--- src/rtl/updown_sweep_pkg.sv ---
// ---------------------------------------------------------------------------
// updown_sweep_pkg
//   Shared definitions for the triangle-sweep sequencer that drives the 4-bit
//   UpDownCounter: default widths and the controller state encoding.
// ---------------------------------------------------------------------------
package updown_sweep_pkg;

    // Default widths; WIDTH matches the UpDownCounter data path.
    localparam int unsigned DEF_WIDTH   = 4;
    localparam int unsigned DEF_DWELL_W = 4;
    localparam int unsigned DEF_SWEEP_W = 8;

    // Sequencer states. IDLE must stay the reset state.
    typedef enum logic [2:0] {
        IDLE     = 3'd0,
        UP       = 3'd1,
        TOP_HOLD = 3'd2,
        DOWN     = 3'd3,
        BOT_HOLD = 3'd4
    } sweepState_t;

endpackage

--- src/rtl/updown_sweep_controller_dwell_timer.sv ---
// ---------------------------------------------------------------------------
// dwell_timer
//   Loadable down-counter timing the hold at either extreme of a sweep.
//   One instance is shared by TOP_HOLD and BOT_HOLD since they never overlap.
//
// Ports:
//   Clock     in   rising-edge clock
//   Reset     in   asynchronous active-low reset
//   Load      in   load LoadValue on this edge (takes priority over counting)
//   LoadValue in   dwell length in cycles
//   Value     out  current dwell count (stops at zero)
//   Expire    out  high while Value == 1, i.e. on the last hold cycle
// ---------------------------------------------------------------------------
module dwell_timer
    import updown_sweep_pkg::*;
#(
    parameter int unsigned DWELL_W = DEF_DWELL_W
) (
    input  logic               Clock,
    input  logic               Reset,
    input  logic               Load,
    input  logic [DWELL_W-1:0] LoadValue,
    output logic [DWELL_W-1:0] Value,
    output logic               Expire
);

    always_ff @(posedge Clock or negedge Reset) begin
        if (!Reset) begin
            Value <= '0;
        end else if (Load) begin
            Value <= LoadValue;
        end else if (Value != '0) begin
            Value <= Value - 1'b1;
        end
    end

    assign Expire = (Value == DWELL_W'(1));

endmodule

--- src/rtl/updown_sweep_controller.sv ---
// ---------------------------------------------------------------------------
// updown_sweep_controller
//   Sequences the external UpDownCounter through triangle sweeps
//   LowerLimit -> UpperLimit -> LowerLimit, optionally dwelling at each
//   extreme, for a programmed number of sweeps or continuously (Sweeps = 0).
//   The counter counts every edge unless LoadCount is high; holds are done by
//   reloading the current extreme each cycle. All outputs are Moore.
//
// Ports:
//   Clock         in   rising-edge clock
//   Reset         in   asynchronous active-low reset
//   Start         in   begin a sequence (honoured in IDLE only)
//   Stop          in   abort; beats Start and every other transition
//   LowerLimit    in   bottom of sweep (latched at Start)
//   UpperLimit    in   top of sweep (latched at Start)
//   DwellCycles   in   extra hold cycles at each extreme (latched at Start)
//   Sweeps        in   number of triangles, 0 = run forever (latched)
//   CounterOutput in   current counter value
//   UpDown        out  1 = count up, 0 = count down
//   LoadCount     out  load request to the counter
//   CounterLoad   out  value loaded into the counter
//   Busy          out  high in every state except IDLE
//   Done          out  one-cycle pulse after the final sweep
//   ConfigError   out  one-cycle pulse when Start is rejected
// ---------------------------------------------------------------------------
module updown_sweep_controller
    import updown_sweep_pkg::*;
#(
    parameter int unsigned WIDTH   = DEF_WIDTH,
    parameter int unsigned DWELL_W = DEF_DWELL_W,
    parameter int unsigned SWEEP_W = DEF_SWEEP_W
) (
    input  logic               Clock,
    input  logic               Reset,
    input  logic               Start,
    input  logic               Stop,
    input  logic [WIDTH-1:0]   LowerLimit,
    input  logic [WIDTH-1:0]   UpperLimit,
    input  logic [DWELL_W-1:0] DwellCycles,
    input  logic [SWEEP_W-1:0] Sweeps,
    input  logic [WIDTH-1:0]   CounterOutput,
    output logic               UpDown,
    output logic               LoadCount,
    output logic [WIDTH-1:0]   CounterLoad,
    output logic               Busy,
    output logic               Done,
    output logic               ConfigError
);

    sweepState_t        state;
    sweepState_t        nextState;

    logic [WIDTH-1:0]   lowerLatch;
    logic [WIDTH-1:0]   upperLatch;
    logic [DWELL_W-1:0] dwellLatch;
    logic [SWEEP_W-1:0] sweepsLeft;
    logic               continuous;
    logic               doneReg;
    logic               cfgErrReg;

    logic               startReq;
    logic               limitsOk;
    logic               acceptStart;
    logic               rejectStart;
    logic               atTop;
    logic               atBottom;
    logic               hasDwell;
    logic               lastSweep;

    logic               dwellLoad;
    logic               sweepDone;
    logic               finish;

    logic [DWELL_W-1:0] dwellValue;
    logic               dwellExpire;

    // -----------------------------------------------------------------------
    // Decode of inputs and latched configuration
    // -----------------------------------------------------------------------
    assign startReq = Start && !Stop;

    // UpperLimit >= LowerLimit + 2, evaluated one bit wider so it cannot wrap.
    assign limitsOk = ({1'b0, UpperLimit} >=
                       ({1'b0, LowerLimit} + (WIDTH + 1)'(2)));

    assign acceptStart = (state == IDLE) && startReq && limitsOk;
    assign rejectStart = (state == IDLE) && startReq && !limitsOk;

    // Compare against the value one short of the extreme: the counter
    // reaches the extreme on the same edge that the state changes.
    assign atTop     = (CounterOutput == (upperLatch - 1'b1));
    assign atBottom  = (CounterOutput == (lowerLatch + 1'b1));
    assign hasDwell  = (dwellLatch != '0);
    assign lastSweep = !continuous && (sweepsLeft == SWEEP_W'(1));

    // -----------------------------------------------------------------------
    // Hold timer, loaded on the edge that enters either hold state
    // -----------------------------------------------------------------------
    dwell_timer #(
        .DWELL_W (DWELL_W)
    ) uDwellTimer (
        .Clock     (Clock),
        .Reset     (Reset),
        .Load      (dwellLoad),
        .LoadValue (dwellLatch),
        .Value     (dwellValue),
        .Expire    (dwellExpire)
    );

    // -----------------------------------------------------------------------
    // State register and configuration latches
    // -----------------------------------------------------------------------
    always_ff @(posedge Clock or negedge Reset) begin
        if (!Reset) begin
            state      <= IDLE;
            lowerLatch <= '0;
            upperLatch <= '0;
            dwellLatch <= '0;
            sweepsLeft <= '0;
            continuous <= 1'b0;
            doneReg    <= 1'b0;
            cfgErrReg  <= 1'b0;
        end else begin
            state     <= nextState;
            doneReg   <= finish;
            cfgErrReg <= rejectStart;

            if (acceptStart) begin
                lowerLatch <= LowerLimit;
                upperLatch <= UpperLimit;
                dwellLatch <= DwellCycles;
                sweepsLeft <= Sweeps;
                continuous <= (Sweeps == '0);
            end else if (sweepDone && !continuous) begin
                sweepsLeft <= sweepsLeft - 1'b1;
            end
        end
    end

    // -----------------------------------------------------------------------
    // Next-state logic
    // -----------------------------------------------------------------------
    always_comb begin
        nextState = state;
        dwellLoad = 1'b0;
        sweepDone = 1'b0;
        finish    = 1'b0;

        unique case (state)
            IDLE: begin
                if (acceptStart) begin
                    nextState = UP;
                end
            end
            UP: begin
                if (atTop) begin
                    if (hasDwell) begin
                        nextState = TOP_HOLD;
                        dwellLoad = 1'b1;
                    end else begin
                        nextState = DOWN;
                    end
                end
            end
            TOP_HOLD: begin
                if (dwellExpire) begin
                    nextState = DOWN;
                end
            end
            DOWN: begin
                if (atBottom) begin
                    sweepDone = 1'b1;
                    if (lastSweep) begin
                        nextState = IDLE;
                        finish    = 1'b1;
                    end else if (hasDwell) begin
                        nextState = BOT_HOLD;
                        dwellLoad = 1'b1;
                    end else begin
                        nextState = UP;
                    end
                end
            end
            BOT_HOLD: begin
                if (dwellExpire) begin
                    nextState = UP;
                end
            end
            default: begin
                nextState = IDLE;
            end
        endcase

        // Abort overrides whatever the sweep logic decided, including Done.
        if ((state != IDLE) && Stop) begin
            nextState = IDLE;
            dwellLoad = 1'b0;
            sweepDone = 1'b0;
            finish    = 1'b0;
        end
    end

    // -----------------------------------------------------------------------
    // State-decoded outputs
    // -----------------------------------------------------------------------
    always_comb begin
        UpDown      = 1'b0;
        LoadCount   = 1'b0;
        CounterLoad = lowerLatch;

        unique case (state)
            IDLE: begin
                // Park the counter on the live lower limit.
                LoadCount   = 1'b1;
                CounterLoad = LowerLimit;
            end
            UP: begin
                UpDown = 1'b1;
            end
            TOP_HOLD: begin
                LoadCount   = 1'b1;
                CounterLoad = upperLatch;
            end
            DOWN: begin
                UpDown = 1'b0;
            end
            BOT_HOLD: begin
                LoadCount   = 1'b1;
                CounterLoad = lowerLatch;
            end
            default: begin
                LoadCount   = 1'b1;
                CounterLoad = LowerLimit;
            end
        endcase
    end

    assign Busy        = (state != IDLE);
    assign Done        = doneReg;
    assign ConfigError = cfgErrReg;

endmodule
--- config.mk ---
export PLATFORM = ihp-sg13g2
export DESIGN_NAME = updown_sweep_controller
export DESIGN_NICKNAME = d
export VERILOG_FILES = /design/src/rtl/updown_sweep_pkg.sv /design/src/rtl/updown_sweep_controller_dwell_timer.sv /design/src/rtl/updown_sweep_controller.sv
export SDC_FILE = /design/constraint.sdc
export NUM_CORES = 1
export LEC_CHECK = 0
export ABC_AREA = 1
export BUFFER_PORTS_ARGS = -buffer_cell sg13g2_buf_2
export CELL_PAD_IN_SITES_DETAIL_PLACEMENT = 0
export CELL_PAD_IN_SITES_GLOBAL_PLACEMENT = 1
export CORE_MARGIN = 24
export CORE_UTILIZATION = 40
export CTS_BUF_LIST = sg13g2_buf_8
export DETAILED_ROUTE_END_ITERATION = 12
export GPL_TIMING_DRIVEN = 0
export HOLD_SLACK_MARGIN = 0.1
export PLACE_DENSITY = 0.84
export REMOVE_ABC_BUFFERS = 1
export SLEW_MARGIN = 40
export SYNTH_ARGS = -nofsm -noshare
export SYNTH_HDL_FRONTEND = slang
export SYNTH_SLANG_ARGS = --single-unit
--- constraint.sdc ---
create_clock -name Clock -period 2 [get_ports Clock]
set_input_delay 0.3 -clock Clock [delete_from_list [all_inputs] [get_ports Clock]]
set_output_delay 0.3 -clock Clock [all_outputs]
set_load 0.03 [all_outputs]
--- ihp-sg13g2_excerpts/config.mk ---
# Some lines of ihp-sg13g2/config.mk
# A value set with ?= is a default, which the design's own settings replace.
export DONT_USE_CELLS += \
sg13g2_lgcp_1 \
sg13g2_sighold \
sg13g2_slgcp_1 \
sg13g2_dfrbp_2
export IO_PLACER_V ?= Metal2
export IO_PLACER_H ?= Metal3
export MIN_ROUTING_LAYER    ?= Metal2
export MAX_ROUTING_LAYER    ?= Metal5
--- ihp-sg13g2_excerpts/tech.lef ---
# Some lines of ihp-sg13g2/lef/sg13g2_tech.lef
LAYER Metal2
  TYPE ROUTING ;
  DIRECTION VERTICAL ;
  PITCH 0.48 ;
  WIDTH 0.20 ;
END Metal2
LAYER Metal3
  TYPE ROUTING ;
  DIRECTION HORIZONTAL ;
  PITCH 0.42 ;
  WIDTH 0.20 ;
END Metal3
LAYER Metal4
  TYPE ROUTING ;
  DIRECTION VERTICAL ;
  PITCH 0.48 ;
  WIDTH 0.20 ;
END Metal4
LAYER Metal5
  TYPE ROUTING ;
  DIRECTION HORIZONTAL ;
  PITCH 0.42 ;
  WIDTH 0.20 ;
END Metal5
# Some lines of ihp-sg13g2/lef/sg13g2_stdcell.lef
SITE CoreSite
  CLASS CORE ;
  SIZE 0.48 BY 3.78 ;
END CoreSite
--- ihp-sg13g2_excerpts/setRC.tcl ---
# Some lines of ihp-sg13g2/setRC.tcl
# Resistance in kohm and capacitance in pF, per um of wire. Final timing uses extracted values instead.
set_layer_rc -layer Metal2 -resistance 2.53519E-03 -capacitance 1.69121E-04
set_layer_rc -layer Metal3 -resistance 1.54329E-03 -capacitance 1.82832E-04
set_layer_rc -layer Metal4 -resistance 6.31424E-04 -capacitance 1.66454E-04
set_layer_rc -layer Metal5 -resistance 6.84051E-04 -capacitance 8.57431E-05
set_wire_rc -signal -resistance 2.07259E-03 -capacitance 1.73072E-04
set_wire_rc -clock -resistance 2.48603E-03 -capacitance 1.44812E-04
--- ihp-sg13g2_excerpts/cells.lib ---
/* An excerpt, not the whole library; the values are those that the flow read. It holds, for a
   selection of cell families, the type with the most instances after synthesis (run 1). Some cells
   of the worst setup path after layout (run 1) are included. Some of that path's arcs have their
   delay table, with only the index points near the path's slews and loads. Of an arc's conditions,
   only those that set its delay on the path are kept. Everything else is left out. */
/* ihp-sg13g2/lib/sg13g2_stdcell_typ_1p20V_25C.lib */
library (sg13g2_stdcell_typ_1p20V_25C) {
  delay_model : table_lookup;
  capacitive_load_unit (1,pf);
  leakage_power_unit : "1pW";
  time_unit : "1ns";
  voltage_unit : "1V";
  nom_temperature : 25;
  nom_voltage : 1.2;
  operating_conditions (sg13g2_stdcell_typ_1p20V_25C) {
    process : 1;
    temperature : 25;
    voltage : 1.2;
  }
  lu_table_template (TIMING_DELAY_7x7ds1) {
    variable_1 : input_net_transition;
    variable_2 : total_output_net_capacitance;
  }
  cell (sg13g2_a21oi_1) {
    area : 9.072;
    pin (Y) {
      direction : "output";
      function : "!((A1*A2)+B1)";
      timing () {
        related_pin : "A2";
        timing_sense : negative_unate;
        timing_type : combinational;
        cell_fall (TIMING_DELAY_7x7ds1) {
          index_1 ("0.0186, 0.0966, 0.174");
          index_2 ("0.001, 0.0234, 0.039");
          values ( \
            "0.0437264, 0.138243, 0.202253", \
            "0.0725252, 0.175583, 0.240124", \
            "0.0914559, 0.207923, 0.275062" \
          );
        }
      }
    }
    pin (A1) {
      direction : "input";
      capacitance : 0.00301392;
      rise_capacitance : 0.00298592;
      fall_capacitance : 0.00304192;
    }
    pin (A2) {
      direction : "input";
      capacitance : 0.00304949;
      rise_capacitance : 0.00309582;
      fall_capacitance : 0.00300316;
    }
    pin (B1) {
      direction : "input";
      capacitance : 0.00287829;
      rise_capacitance : 0.0029488;
      fall_capacitance : 0.00280779;
    }
  }
  cell (sg13g2_buf_1) {
    area : 7.2576;
    pin (X) {
      direction : "output";
      function : "A";
      timing () {
        related_pin : "A";
        timing_sense : positive_unate;
        timing_type : combinational;
        cell_rise (TIMING_DELAY_7x7ds1) {
          index_1 ("0.0186, 0.0966, 0.174, 0.3294");
          index_2 ("0.0234, 0.039, 0.0648, 0.108");
          values ( \
            "0.115315, 0.158891, 0.230819, 0.350969", \
            "0.149228, 0.192875, 0.26469, 0.385024", \
            "0.170779, 0.214343, 0.286279, 0.406452", \
            "0.202704, 0.246186, 0.317797, 0.437829" \
          );
        }
      }
    }
    pin (A) {
      direction : "input";
      capacitance : 0.00226339;
      rise_capacitance : 0.00229273;
      fall_capacitance : 0.00223405;
    }
  }
  cell (sg13g2_dfrbpq_1) {
    area : 48.9888;
    cell_leakage_power : 510.516;
    pin (Q) {
      direction : "output";
      function : "IQ";
    }
    pin (CLK) {
      direction : "input";
      capacitance : 0.00276968;
      rise_capacitance : 0.00296935;
      fall_capacitance : 0.00253673;
    }
    pin (D) {
      direction : "input";
      capacitance : 0.00141962;
      rise_capacitance : 0.00140953;
      fall_capacitance : 0.00142972;
    }
    pin (RESET_B) {
      direction : "input";
      capacitance : 0.00508666;
      rise_capacitance : 0.00509659;
      fall_capacitance : 0.00507838;
    }
    ff (IQ,IQN) {
      clear : "RESET_B'";
      clocked_on : "CLK";
      next_state : "D";
    }
  }
  cell (sg13g2_inv_1) {
    area : 5.4432;
    pin (Y) {
      direction : "output";
      function : "!(A)";
      timing () {
        related_pin : "A";
        timing_sense : negative_unate;
        timing_type : combinational;
        cell_rise (TIMING_DELAY_7x7ds1) {
          index_1 ("0.0186, 0.0966");
          index_2 ("0.001, 0.0234, 0.039");
          values ( \
            "0.0205647, 0.0848969, 0.128137", \
            "0.0398334, 0.127379, 0.172342" \
          );
        }
      }
    }
    pin (A) {
      direction : "input";
      capacitance : 0.00286745;
      rise_capacitance : 0.0029192;
      fall_capacitance : 0.00281571;
    }
  }
  cell (sg13g2_nand2_1) {
    area : 7.2576;
    cell_leakage_power : 81.2456;
    pin (Y) {
      direction : "output";
      function : "!(A*B)";
      timing () {
        related_pin : "A";
        timing_sense : negative_unate;
        timing_type : combinational;
        cell_rise (TIMING_DELAY_7x7ds1) {
          index_1 ("0.0186, 0.0966");
          index_2 ("0.001, 0.0234");
          values ( \
            "0.022718, 0.0868603", \
            "0.0437056, 0.129513" \
          );
        }
      }
    }
    pin (A) {
      direction : "input";
      capacitance : 0.00288593;
      rise_capacitance : 0.00292764;
      fall_capacitance : 0.00284422;
    }
    pin (B) {
      direction : "input";
      capacitance : 0.00297812;
      rise_capacitance : 0.00309603;
      fall_capacitance : 0.0028602;
    }
  }
  cell (sg13g2_nand2b_1) {
    area : 9.072;
    pin (Y) {
      direction : "output";
      function : "!(!A_N*B)";
      timing () {
        related_pin : "B";
        timing_sense : negative_unate;
        timing_type : combinational;
        cell_fall (TIMING_DELAY_7x7ds1) {
          index_1 ("0.0186, 0.0966, 0.174, 0.3294");
          index_2 ("0.001, 0.0234, 0.039");
          values ( \
            "0.0378554, 0.132506, 0.196462", \
            "0.0611691, 0.167966, 0.232847", \
            "0.0754259, 0.198831, 0.266945", \
            "0.0940075, 0.24977, 0.326231" \
          );
        }
      }
    }
    pin (A_N) {
      direction : "input";
      capacitance : 0.00224218;
      rise_capacitance : 0.0022721;
      fall_capacitance : 0.00221226;
    }
    pin (B) {
      direction : "input";
      capacitance : 0.00302537;
      rise_capacitance : 0.00314371;
      fall_capacitance : 0.00290704;
    }
  }
  cell (sg13g2_nor2_1) {
    area : 7.2576;
    cell_leakage_power : 82.9235;
    pin (Y) {
      direction : "output";
      function : "!(A+B)";
      timing () {
        related_pin : "A";
        timing_sense : negative_unate;
        timing_type : combinational;
        cell_rise (TIMING_DELAY_7x7ds1) {
          index_1 ("0.0186, 0.0966");
          index_2 ("0.001, 0.0234");
          values ( \
            "0.0419479, 0.172917", \
            "0.0656106, 0.20404" \
          );
        }
      }
    }
    pin (A) {
      direction : "input";
      capacitance : 0.00304068;
      rise_capacitance : 0.00301218;
      fall_capacitance : 0.00306918;
    }
    pin (B) {
      direction : "input";
      capacitance : 0.00291906;
      rise_capacitance : 0.00299277;
      fall_capacitance : 0.00284534;
    }
  }
  cell (sg13g2_o21ai_1) {
    area : 9.072;
    pin (Y) {
      direction : "output";
      function : "!((A1+A2)*B1)";
      timing () {
        related_pin : "B1";
        timing_sense : negative_unate;
        timing_type : combinational;
        when : "(!A1 * A2)";
        cell_rise (TIMING_DELAY_7x7ds1) {
          index_1 ("0.0186, 0.0966, 0.174");
          index_2 ("0.001, 0.0234, 0.039");
          values ( \
            "0.0262113, 0.103863, 0.156151", \
            "0.049992, 0.147256, 0.200681", \
            "0.0625123, 0.18345, 0.241251" \
          );
        }
      }
    }
    pin (A1) {
      direction : "input";
      capacitance : 0.00337155;
      rise_capacitance : 0.00346418;
      fall_capacitance : 0.00327892;
    }
    pin (A2) {
      direction : "input";
      capacitance : 0.0033406;
      rise_capacitance : 0.00352754;
      fall_capacitance : 0.00315366;
    }
    pin (B1) {
      direction : "input";
      capacitance : 0.00320963;
      rise_capacitance : 0.00329962;
      fall_capacitance : 0.00311964;
    }
  }
}
; Word-level counts from Yosys, hierarchy flattened
; Cells that the tools add are included.
[op_classes]
n_addsub = 5
n_mul = 0
n_div = 0
order_cmp = 1
eq_ne = 13
shifts = 0
mux = 30
bitwise_logic = 0
n_reduce_logical = 20
[ops]
columns = cell, count
row1 = $mux W3, 8
row2 = $mux W8, 2
row3 = $mux W1, 15
row4 = $pmux W3 S5, 1
row5 = $ne A3 B3 Y1 const B, 4
row6 = $eq A4 B4 Y1, 2
row7 = $eq A8 B1 Y1 const B, 1
row8 = $logic_not A8 Y1, 1
row9 = $mux W4, 2
row10 = $pmux W4 S2, 1
row11 = $reduce_bool A4 Y1, 2
row12 = $sub A4 B1 Y4 const B, 2
row13 = $sub A8 B1 Y8 const B, 1
row14 = $logic_and A1 B1 Y1, 7
row15 = $eq A3 B2 Y1 const B, 2
row16 = $add A4 B2 Y5 const B, 1
row17 = $ge A4 B5 Y1, 1
row18 = $reduce_and A5 Y1, 1
row19 = $add A4 B1 Y4 const B, 1
row20 = $eq A4 B1 Y1 const B, 1
row21 = $reduce_bool A2 Y1, 2
row22 = $eq A3 B1 Y1 const B, 1
row23 = $eq A3 B3 Y1 const B, 1
row24 = $logic_not A1 Y1, 3
row25 = 6 further kinds, 6
[totals]
register_bits = 30
latch_bits = 0
ram_bits = 0
mem_bits_ro = 0
in_bits = 28
output_inout_bits = 9
elab_cells = 78
n_memories = 0

; Logic depth before layout (Yosys ltp)
; Gate-level depths: netlist (run 1).
[depth]
depth_word = 8
ltp_mapped = 13
depth_no_buf = 12

; Cells and area by module
; A second synthesis (run 1) with hierarchy kept.
[unflattened]
hier_cells = 266
area_unflattened_um2 = 3507.2
[modules_own_cells]
columns = mod, n_inst, cells_each, area_per_inst_um2, seq_area_each_um2
row1 = updown_sweep_controller, 1, 238, 3117.1, 1273.7
row2 = dwell_timer, 1, 28, 390.1, 196.0

; Least setup slack after synthesis (run 1)
; OpenSTA, ideal clock, no wires.
[synth_timing]
path_kind = register to register
from = register state[1]
to = register sweepsLeft[1]
setup_time_ps = 123
t_arrival_ps = 1136
t_required_ps = 1877
path_slack_ps = 741
stages_incl_launch_ff = 11
path_buffers = 2
period_less_slack_ps = 1259
cell_sequence = dfrbpq_1 inv_4 nand3_1 nor3_2 nand3_1 buf_4 inv_4 buf_8 nor2_1 a21oi_1 a21oi_1
[synth_via]
elab_chain_len = 5
word_cells_on_any_way = 11
cone_classes = 1 x eq/ne / 3 x mux / 7 x reduce/logical
[synth_lines]
columns = element, line
row1 = from (decl), updown_sweep_controller.sv:50  ; sweepState_t state;
row2 = from (signal assigned), updown_sweep_controller.sv:124  ; state <= nextState;
row3 = $reduce_bool A3 Y1, --
row4 = via Busy, updown_sweep_controller.sv:45  ; output logic Busy,
row5 = $logic_and A1 B1 Y1, updown_sweep_controller.sv:195  ; if ((state != IDLE) && Stop) begin
row6 = $mux W1, updown_sweep_controller.sv:195
row7 = $logic_and A1 B1 Y1, updown_sweep_controller.sv:134  ; end else if (sweepDone && !continuous) begin
row8 = $reduce_bool A2 Y1 (no source line), --
row9 = to (signal assigned), updown_sweep_controller.sv:132  ; sweepsLeft <= Sweeps;
row10 = to (signal assigned), updown_sweep_controller.sv:135  ; sweepsLeft <= sweepsLeft - 1'b1;
row11 = to (decl), updown_sweep_controller.sv:56  ; logic [SWEEP_W-1:0] sweepsLeft;
; The timed path passes the listed nets, and every way through them passes these cells.
; A chain may end at the register's enable or synchronous reset.

; Worst setup path in the final report (run 1)
[layout_timing]
from = input port UpperLimit[0]
to = register sweepsLeft[2]
[layout_via]
elab_chain_len = 3
word_cells_on_any_way = 4
cone_classes = 1 x order compare / 1 x mux / 2 x reduce/logical
[layout_lines]
columns = element, line
row1 = from (decl), updown_sweep_controller.sv:38  ; input logic [WIDTH-1:0] UpperLimit,
row2 = $ge A4 B5 Y1 (*), updown_sweep_controller.sv:83  ; assign limitsOk = ({1'b0, UpperLimit} >=
row3 = $logic_and A1 B1 Y1 (*), updown_sweep_controller.sv:86  ; assign acceptStart = (state == IDLE) && startReq && limitsOk;
row4 = $mux W8 / $reduce_bool A2 Y1 (equally long branches), --
; Every way passes the cells marked *; elsewhere a longest branch is shown, timed or not.

; The excerpt's cells in the synthesized netlist (run 1)
[synth_cell_usage]
columns = cell_type, count, total_area_um2
row1 = nand2_1, 68, 493.5
row2 = dfrbpq_1, 30, 1469.7
row3 = nor2_1, 26, 188.7
row4 = o21ai_1, 21, 190.5
row5 = inv_1, 19, 103.4
row6 = a21oi_1, 6, 54.4
row7 = nand2b_1, 5, 45.4
row8 = other types (19), 80, 996.0
row9 = total, 255, 3541.6

; Slew, load and delay along the final worst setup path (run 1)
; Extracted parasitics: loads include the wires, and delays are computed at the effective capacitance, not at the whole load.
[layout_launch]
path_kind = input to register
input_arrival_ns = 0.3000
[layout_path_arcs]
columns = cell_type, pins, edge_in_out, wire_delay_in_ns, input_slew_ns, load_cap_pF, cell_delay_ns
row1 = buf_2, A -> X, fall -> fall, 0.0001, 0.0002, 0.0034, 0.0556
row2 = inv_1, A -> Y, fall -> rise, 0.0000, 0.0184, 0.0073, 0.0385
row3 = nand2_1, A -> Y, rise -> fall, 0.0000, 0.0361, 0.0100, 0.0746
row4 = nor2_1, A -> Y, fall -> rise, 0.0002, 0.0687, 0.0089, 0.1050
row5 = nor2_1, B -> Y, rise -> fall, 0.0001, 0.0918, 0.0035, 0.0503
row6 = nand2_1, A -> Y, fall -> rise, 0.0000, 0.0333, 0.0047, 0.0380
row7 = nand2_1, A -> Y, rise -> fall, 0.0000, 0.0363, 0.0070, 0.0616
row8 = nand3_1, A -> Y, fall -> rise, 0.0000, 0.0525, 0.0041, 0.0458
row9 = buf_1, A -> X, rise -> rise, 0.0000, 0.0468, 0.0598, 0.2283
row10 = buf_1, A -> X, rise -> rise, 0.0005, 0.2478, 0.0492, 0.2575
row11 = buf_1, A -> X, rise -> rise, 0.0002, 0.2056, 0.0386, 0.2195
row12 = nand2b_1, B -> Y, rise -> fall, 0.0004, 0.1629, 0.0042, 0.0906
row13 = o21ai_1, B1 -> Y, fall -> rise, 0.0000, 0.0532, 0.0040, 0.0482
row14 = a21oi_1, A2 -> Y, rise -> fall, 0.0000, 0.0883, 0.0022, 0.0747
[layout_capture]
t_arrival_ns = 1.6897
t_required_ns = 2.0394
path_slack_ns = 0.3497

==> results.md, run 1 <==
* DRC at 0
* Worst slew margin at 84.80%
* Slew of the pin with the lowest slew margin at 0.3812 ns
* Worst Path Max Fanout at 8
* GRT overflow at 0
* Wire per inst at 22.03 um
* LEAKAGE at 291.3 nW
* DRT antenna net count at 0
* Critical Path Start: UpperLimit[0]
* Fin crit share at 82.52%
* Max-fanout violation count at 0
* # rows at 24
* Largest cells by area after synthesis: dfrbpq_1 41%, nand2_1 14%, xnor2_1 6.1%, o21ai_1 5.4%, nor2_1 5.3%
* Crit end category: register
* Reg-to-Reg Start: state[1]
* Pre-CTS setup slack at 0.1776 ns
* Crit start category: input pin
* Worst EP required at 2.04 ns
* R2R setup slack at 0.35 ns
* Post-CTS Setup Inserts at 0
* Tightest Hold Check Type: reg -> reg
* Die Y-Extent at 142.1 um
* FF-to-FF path depth at 9
* Final WL at 6808 um
* Worst setup margin at 0.3497 ns
* Initial antenna violation count at 0
* Hold buffers post-CTS at 0
* Top-count cell post-synth: nand2_1
* Status: finished, final reports clean
* Yosys top cell by area: dfrbpq_1
* Worst-path clk slew at 0.02 ns
* Clock Latency Late Sink at 0.17 ns
* Critical path class: in -> reg
* Sink Count at 30
* Tapcells at 0
* Die span in x at 142.1 um
* Reg2reg end: sweepsLeft[2]
* Post-route clock skew at 0.003117 ns
* Maximum vdd drop at 4.670 mV
* Number of fill cells at 556
* Iteration-0 DRC Markers at 87
* Post-CTS Resized at 0
* Pins Over Slew Limit at 0
* Routability congestion estimate from global placement at 0.4770
* Max Fclk at 605.9 MHz
* Unrepaired setup endpoints after global routing: false
* Hold path start: dwellLatch[3]
* WHS Path Cells at 2
* Critical path endpoint: sweepsLeft[2]
* Post-Place Cell Area at 3856 um^2
* Area growth, synth to finish at 15.16%
* Largest net degree at the start of global routing at 9
* Pre-Repair DR Iteration Count at 4
* Core footprint at 8535 um^2
* Htree depth at 3
* Max Root-Sink Buffers at 2
* Starting Density at 41.50%
* Unique masters post-synth at 26
* Total power draw at 0.002720 W
* Die area at 20190 um^2
* TritonCTS clock tree: done
* Total of max-cap violations at 0
* Worst Path Arrival at 1.69 ns
* Cell area after synthesis at 3542 um^2
* #FFs+latches synth at 30
* GRT Total Usage at 4.961%
* CTS Buf Count at 9
* Ys Warns at 1
* Area fraction of the dominant cell type after synthesis at 41.50%
* HPWL Detailed at 5461 um
* Fin. Hold Viols at 0
* Minimum clock period at 1.650 ns
* Pwr dens at 666.9 nW/um^2
* Vias per inst at 5.492
* Number of port buffers at 36
* Synth top cells by count: 68 x nand2_1, 30 x dfrbpq_1, 26 x nor2_1, 21 x o21ai_1, 19 x inv_1
* Mean post-synth cell area at 13.89 um^2
* Vias in the first global route at 1830
* # IOs at 37
* Nets@finish at 337
* Sequential area share after synthesis at 41.50%
* Synthesized instance count at 255
* First-pass GRT wire length at 10840 um
* Main synth FF type: dfrbpq_1
* Post-Layout Inst Area at 4079 um^2
* Share of layout cells above drive strength 1 at 18.77%
* Vias at 1697
* Root buffer cell: buf_8
* N_diodes at 0
* Endpoints failing setup at 0
-- kinds of logic after synthesis --
kind of cell | share of synthesized area, %
buf+inv | 6.762
simple gates | 32.84
mux | 3.586
xor+xnor | 7.787
compound gates | 7.529
flops | 41.50
-- placed cells by master (no fill, tap or decap), types with 5 or more instances in the layout --
cell	instances
inv_1	21
a21oi_1	6
xnor2_1	15
nand2_1	68
mux2_1	7
buf_1	12
nor3_1	5
buf_8	9
nor2_1	26
nand3_1	17
buf_2	36
dfrbpq_1	30
o21ai_1	21
nand2b_1	5
-- registers in the layout (all words and copies together) (netlist names) --
name	flops
sweepsLeft	8
dwellLatch	4
lowerLatch	4
uDwellTimer.Value	4
upperLatch	4
state	3
ConfigError	1
Done	1
continuous	1
-- power by group --
part           switching (W)  total [W]  internal (W)
sequential          0.000154    0.00132       0.00116
clock               0.000182   0.000514      0.000332
combinational       0.000493   0.000889      0.000396
total               0.000829    0.00272       0.00189
-- area by class of cell --
cell class                 count  area, um^2  area share, %
sequential                    30        1470          36.03
inverter                      23       139.7          3.425
timing repair buffer          48       413.7          10.14
multi-input combinational    197        1833          44.93
clock inverter                 2       10.89         0.2669
clock buffer                   9       212.3          5.205
-- through the flow --
| step | setup TNS [ns] | instances | hold slack, ns | util (%) |
|---|---|---|---|---|
| 2_1_floorplan | 0 | 250 | 0.2775 | - |
| 4_1_cts | 0 | 309 | 0.3075 | 47.79 |
| 5_1_grt | 0 | 309 | 0.3139 | 47.79 |
| 3_5_place_dp | 0 | 298 | 0.2995 | 45.17 |
| 6_report | 0 | 309 | 0.3023 | 47.79 |
| 3_3_place_gp | -2.183 | 286 | 0.3016 | 44.15 |
-- worst max-delay path, stage by stage --
cell      delay (ns)
buf_2           0.06
inv_1           0.04
nand2_1         0.07
nor2_1          0.11
nor2_1          0.05
nand2_1         0.04
nand2_1         0.06
nand3_1         0.05
buf_1           0.23
buf_1           0.26
buf_1           0.22
nand2b_1        0.09
o21ai_1         0.05
a21oi_1         0.07
-- how the worst min path moves through the flow --
| stage | end | slack [ns] |
|---|---|---|
| after floorplan | uDwellTimer.Value[3] | 0.28 |
| after global placement | uDwellTimer.Value[1] | 0.30 |
| after detailed placement | uDwellTimer.Value[3] | 0.30 |
| after CTS | uDwellTimer.Value[3] | 0.31 |
| after global routing | dwellLatch[1] | 0.31 |
| final | uDwellTimer.Value[3] | 0.30 |
-- layer usage --
metal	up-vias	global-route usage, %	wire length (um)
Metal1	957	-	-
Metal2	719	12.69	3688
Metal3	21	7.666	2980
Metal4	0	0.09281	139
Metal5	-	0	0
Note: power is estimated with default switching activity, not from simulation.
==> run 2, diff against run 1 <==
Settings changed: ABC_AREA 1 to 0, PLACE_DENSITY 0.84 to 0.86.
Clock period 2 ns to 1.5 ns, I/O delays scaled along.
==> run 2 against run 1 <==
Net effect:
- critical path type is now reg -> reg
- critical path depth down 8
- first-iteration DRC count increased by 29%
- via count is 11% higher
- critical endpoint is now uDwellTimer.Value[2]
==> results.md, run 2 <==
* GRT overflow at 0 (unchanged)
* N_diodes at 0 (unchanged)
* Fin crit share at 92.83%
* Sink Count at 30 (unchanged)
* Finished Layout Cells at 299 (-3.2%)
* Largest net degree at the start of global routing at 9 (unchanged)
* Pins Over Slew Limit at 0 (unchanged)
* Status: finished, final reports clean
* Post-route clock skew at 0.003117 ns (+0.0000001000 ns)
* Unrepaired setup endpoints after global routing: false
* Largest cells by area after synthesis: dfrbpq_1 41%, mux2_1 6.5%, o21ai_1 6.5%, a22oi_1 3.9%, nand2_1 3.6%
* Max-fanout violation count at 0 (unchanged)
* Share of layout cells above drive strength 1 at 20.40% (+1.6 points)
* DRT antenna net count at 0 (unchanged)
* Tapcells at 0 (unchanged)
* Post-Place Cell Area at 3890 um^2 (+0.89%)
* Nets@finish at 327 (-3.0%)
* Yosys top cell by area: dfrbpq_1
* Synthesized instance count at 234 (-8.2%)
* Max Fclk at 718.1 MHz
* Minimum clock period at 1.392 ns
* Cell area after synthesis at 3605 um^2 (+1.8%)
* Vias at 1878 (+11%)
* Pre-Repair DR Iteration Count at 4 (unchanged)
* Initial antenna violation count at 0 (unchanged)
* Max Root-Sink Buffers at 2 (unchanged)
* Total of max-cap violations at 0 (unchanged)
* #FFs+latches synth at 30 (unchanged)
* Most common cell after layout, fill and taps aside: buf_2
* Total power draw at 0.003478 W (+28%)
* Worst Path Arrival at 1.44 ns (-0.25 ns)
* Register area at 1470 um^2 (unchanged)
* Main synth FF type: dfrbpq_1
* GRT Total Usage at 5.440% (+0.48 points)
* Die area at 20430 um^2 (+1.2%)
* Number of fill cells at 536 (-3.6%)
* LEAKAGE at 289.7 nW (-0.53%)
* Post-Layout Inst Area at 4215 um^2 (+3.3%)
* Worst slew margin at 88.64% (+3.8 points)
* CTS Buf Count at 9 (unchanged)
* Placed Cells incl. Taps at 277 (-7.0%)
* Root buffer cell: buf_8
* Endpoints failing setup at 0 (unchanged)
* Crit end category: register
* Iteration-0 DRC Markers at 112 (+29%)
* Unique masters post-synth at 32 (+23%)
* Wire per inst at 25.78 um (+17%)
* # IOs at 37 (unchanged)
* Ys Warns at 1 (unchanged)
* Mean post-synth cell area at 15.41 um^2 (+11%)
* Hold path start: DwellCycles[0]
* Worst EP required at 1.55 ns (-0.49 ns)
* Worst Path Max Fanout at 6 (-2)
* Final WL at 7709 um (+13%)
* WHS Path Cells at 3 (+1)
* Hold buffers post-CTS at 0 (unchanged)
* Routability congestion estimate from global placement at 0.4966 (+4.1%)
* Maximum vdd drop at 4.863 mV (+4.1%)
* Vias in the first global route at 1891 (+3.3%)
* # rows at 24 (unchanged)
* First-pass GRT wire length at 12110 um (+12%)
* Area occupied by multi-input gates at 1894 um^2 (+3.4%)
* Area growth, synth to finish at 16.91%
* Clock Latency Late Sink at 0.17 ns (about the same)
* TritonCTS clock tree: done
* Synth top cells by count: 30 x dfrbpq_1, 26 x o21ai_1, 18 x inv_1, 18 x nand2_1, 15 x nor2_1
* Pre-CTS setup slack at -0.1324 ns (-0.3100 ns)
* Slew of the pin with the lowest slew margin at 0.2848 ns (-0.09634 ns)
* Sequential area share after synthesis at 40.77% (-0.73 points)
* Commonest cells after routing, fill and taps aside: 43 x buf_2, 30 x dfrbpq_1, 26 x o21ai_1
* Reg with most FFs: sweepsLeft
* Reg2reg end: uDwellTimer.Value[2]
* HPWL Detailed at 6112 um (+12%)
* Worst-path clk slew at 0.02 ns (about the same)
* Crit start category: register
* Htree depth at 3 (unchanged)
* Core footprint at 8578 um^2 (+0.51%)
* DRC at 0 (unchanged)
* Pwr dens at 825.3 nW/um^2 (+24%)
* WHS Endpoint: dwellLatch[0]
* Number of port buffers at 36 (unchanged)
* Die span in x at 142.9 um (+0.59%)
* Critical path class: reg -> reg
* Die Y-Extent at 142.9 um (+0.59%)
* Top-count cell post-synth: dfrbpq_1
* FF-to-FF path depth at 6 (-3)
* Fin. Hold Viols at 0 (unchanged)
* Max FFs per register at 8 (unchanged)
* Area fraction of the dominant cell type after synthesis at 40.77% (-0.73 points)
* Reg-to-Reg Start: lowerLatch[0]
* Starting Density at 42.03% (+0.53 points)
* Worst setup margin at 0.1075 ns (-0.2422 ns)
* Vias per inst at 6.281 (+14%)
* R2R setup slack at 0.11 ns (-0.24 ns)
* Tightest Hold Check Type: in -> reg
* Final hold slack at 0.2132 ns (-0.08913 ns)
## run 2: changes by cell type after synthesis, sizes merged, moves of 10 or more
cell   before  now
nand3      17    7
xnor2      15    4
nor2       28   16
a22oi       2   13
nand2      72   18
## run 2: how the worst max path moves through the flow
stage,startpoint,end,slack (ns),cells past startpoint
2_1_floorplan,LowerLimit[1],sweepsLeft[3],-0.14,6
3_5_place_dp,CounterOutput[2],uDwellTimer.Value[2],-0.13,8
3_3_place_gp,LowerLimit[1],sweepsLeft[7],-0.54,7
6_report,lowerLatch[0],uDwellTimer.Value[2],0.11,6
5_1_grt,state[0],sweepsLeft[7],0.001,8
4_1_cts,state[1],upperLatch[3],0.05,8
## run 2: timing repair
item | in CTS | in global routing
pin swaps | 1 | 1
gates resized for setup | 5 | 4
setup buffers | 2 | 9
setup endpoints to repair | 17 | 20
## run 2: kinds of logic after synthesis
logic type	synth area share (%)
XOR/XNOR	3.221
AO/OA/AOI/OAI	14.03
multiplexers	6.543
buffers and inverters	6.694
AND/OR/NAND/NOR	28.74
flip-flops	40.77
## run 2: metal layers
metal,routed length [um],global-route usage (%),vias up,part of all wire (%)
Metal2,4308,14.57,841,56
Metal1,-,-,1000,-
Metal5,0,0,-,0
Metal3,3232,7.987,37,42
Metal4,167,0,0,2.2
## run 2: power by group
part,switching [W],internal [W]
clock network,0.000237,0.000443
logic,0.000620,0.000483
registers,0.000186,0.00151
## run 2: worst max-delay path: stages (launching register included)
cell      delay (ns)
dfrbpq_1        0.22
nand3_1         0.15
xnor2_1         0.20
nand2b_2        0.19
or4_1           0.26
nand2b_2        0.08
mux2_1          0.17
## run 2: per-stage QoR
stage / utilization (%) / setup TNS [ns]
floorplan: - / -2.161
global placement: 44.16 / -11.57
detailed placement: 45.35 / -1.339
CTS: 48.24 / 0
global route: 49.13 / 0
finish: 49.13 / 0
## run 2: final cells by class
class                           count  share of cell area (%)
Clock buffer                        9                   5.037
Timing Repair Buffer               61                   12.53
Inverter                           18                   2.368
Clock inverter                      2                  0.2583
Sequential cell                    30                   34.87
Multi-Input combinational cell    179                   44.94
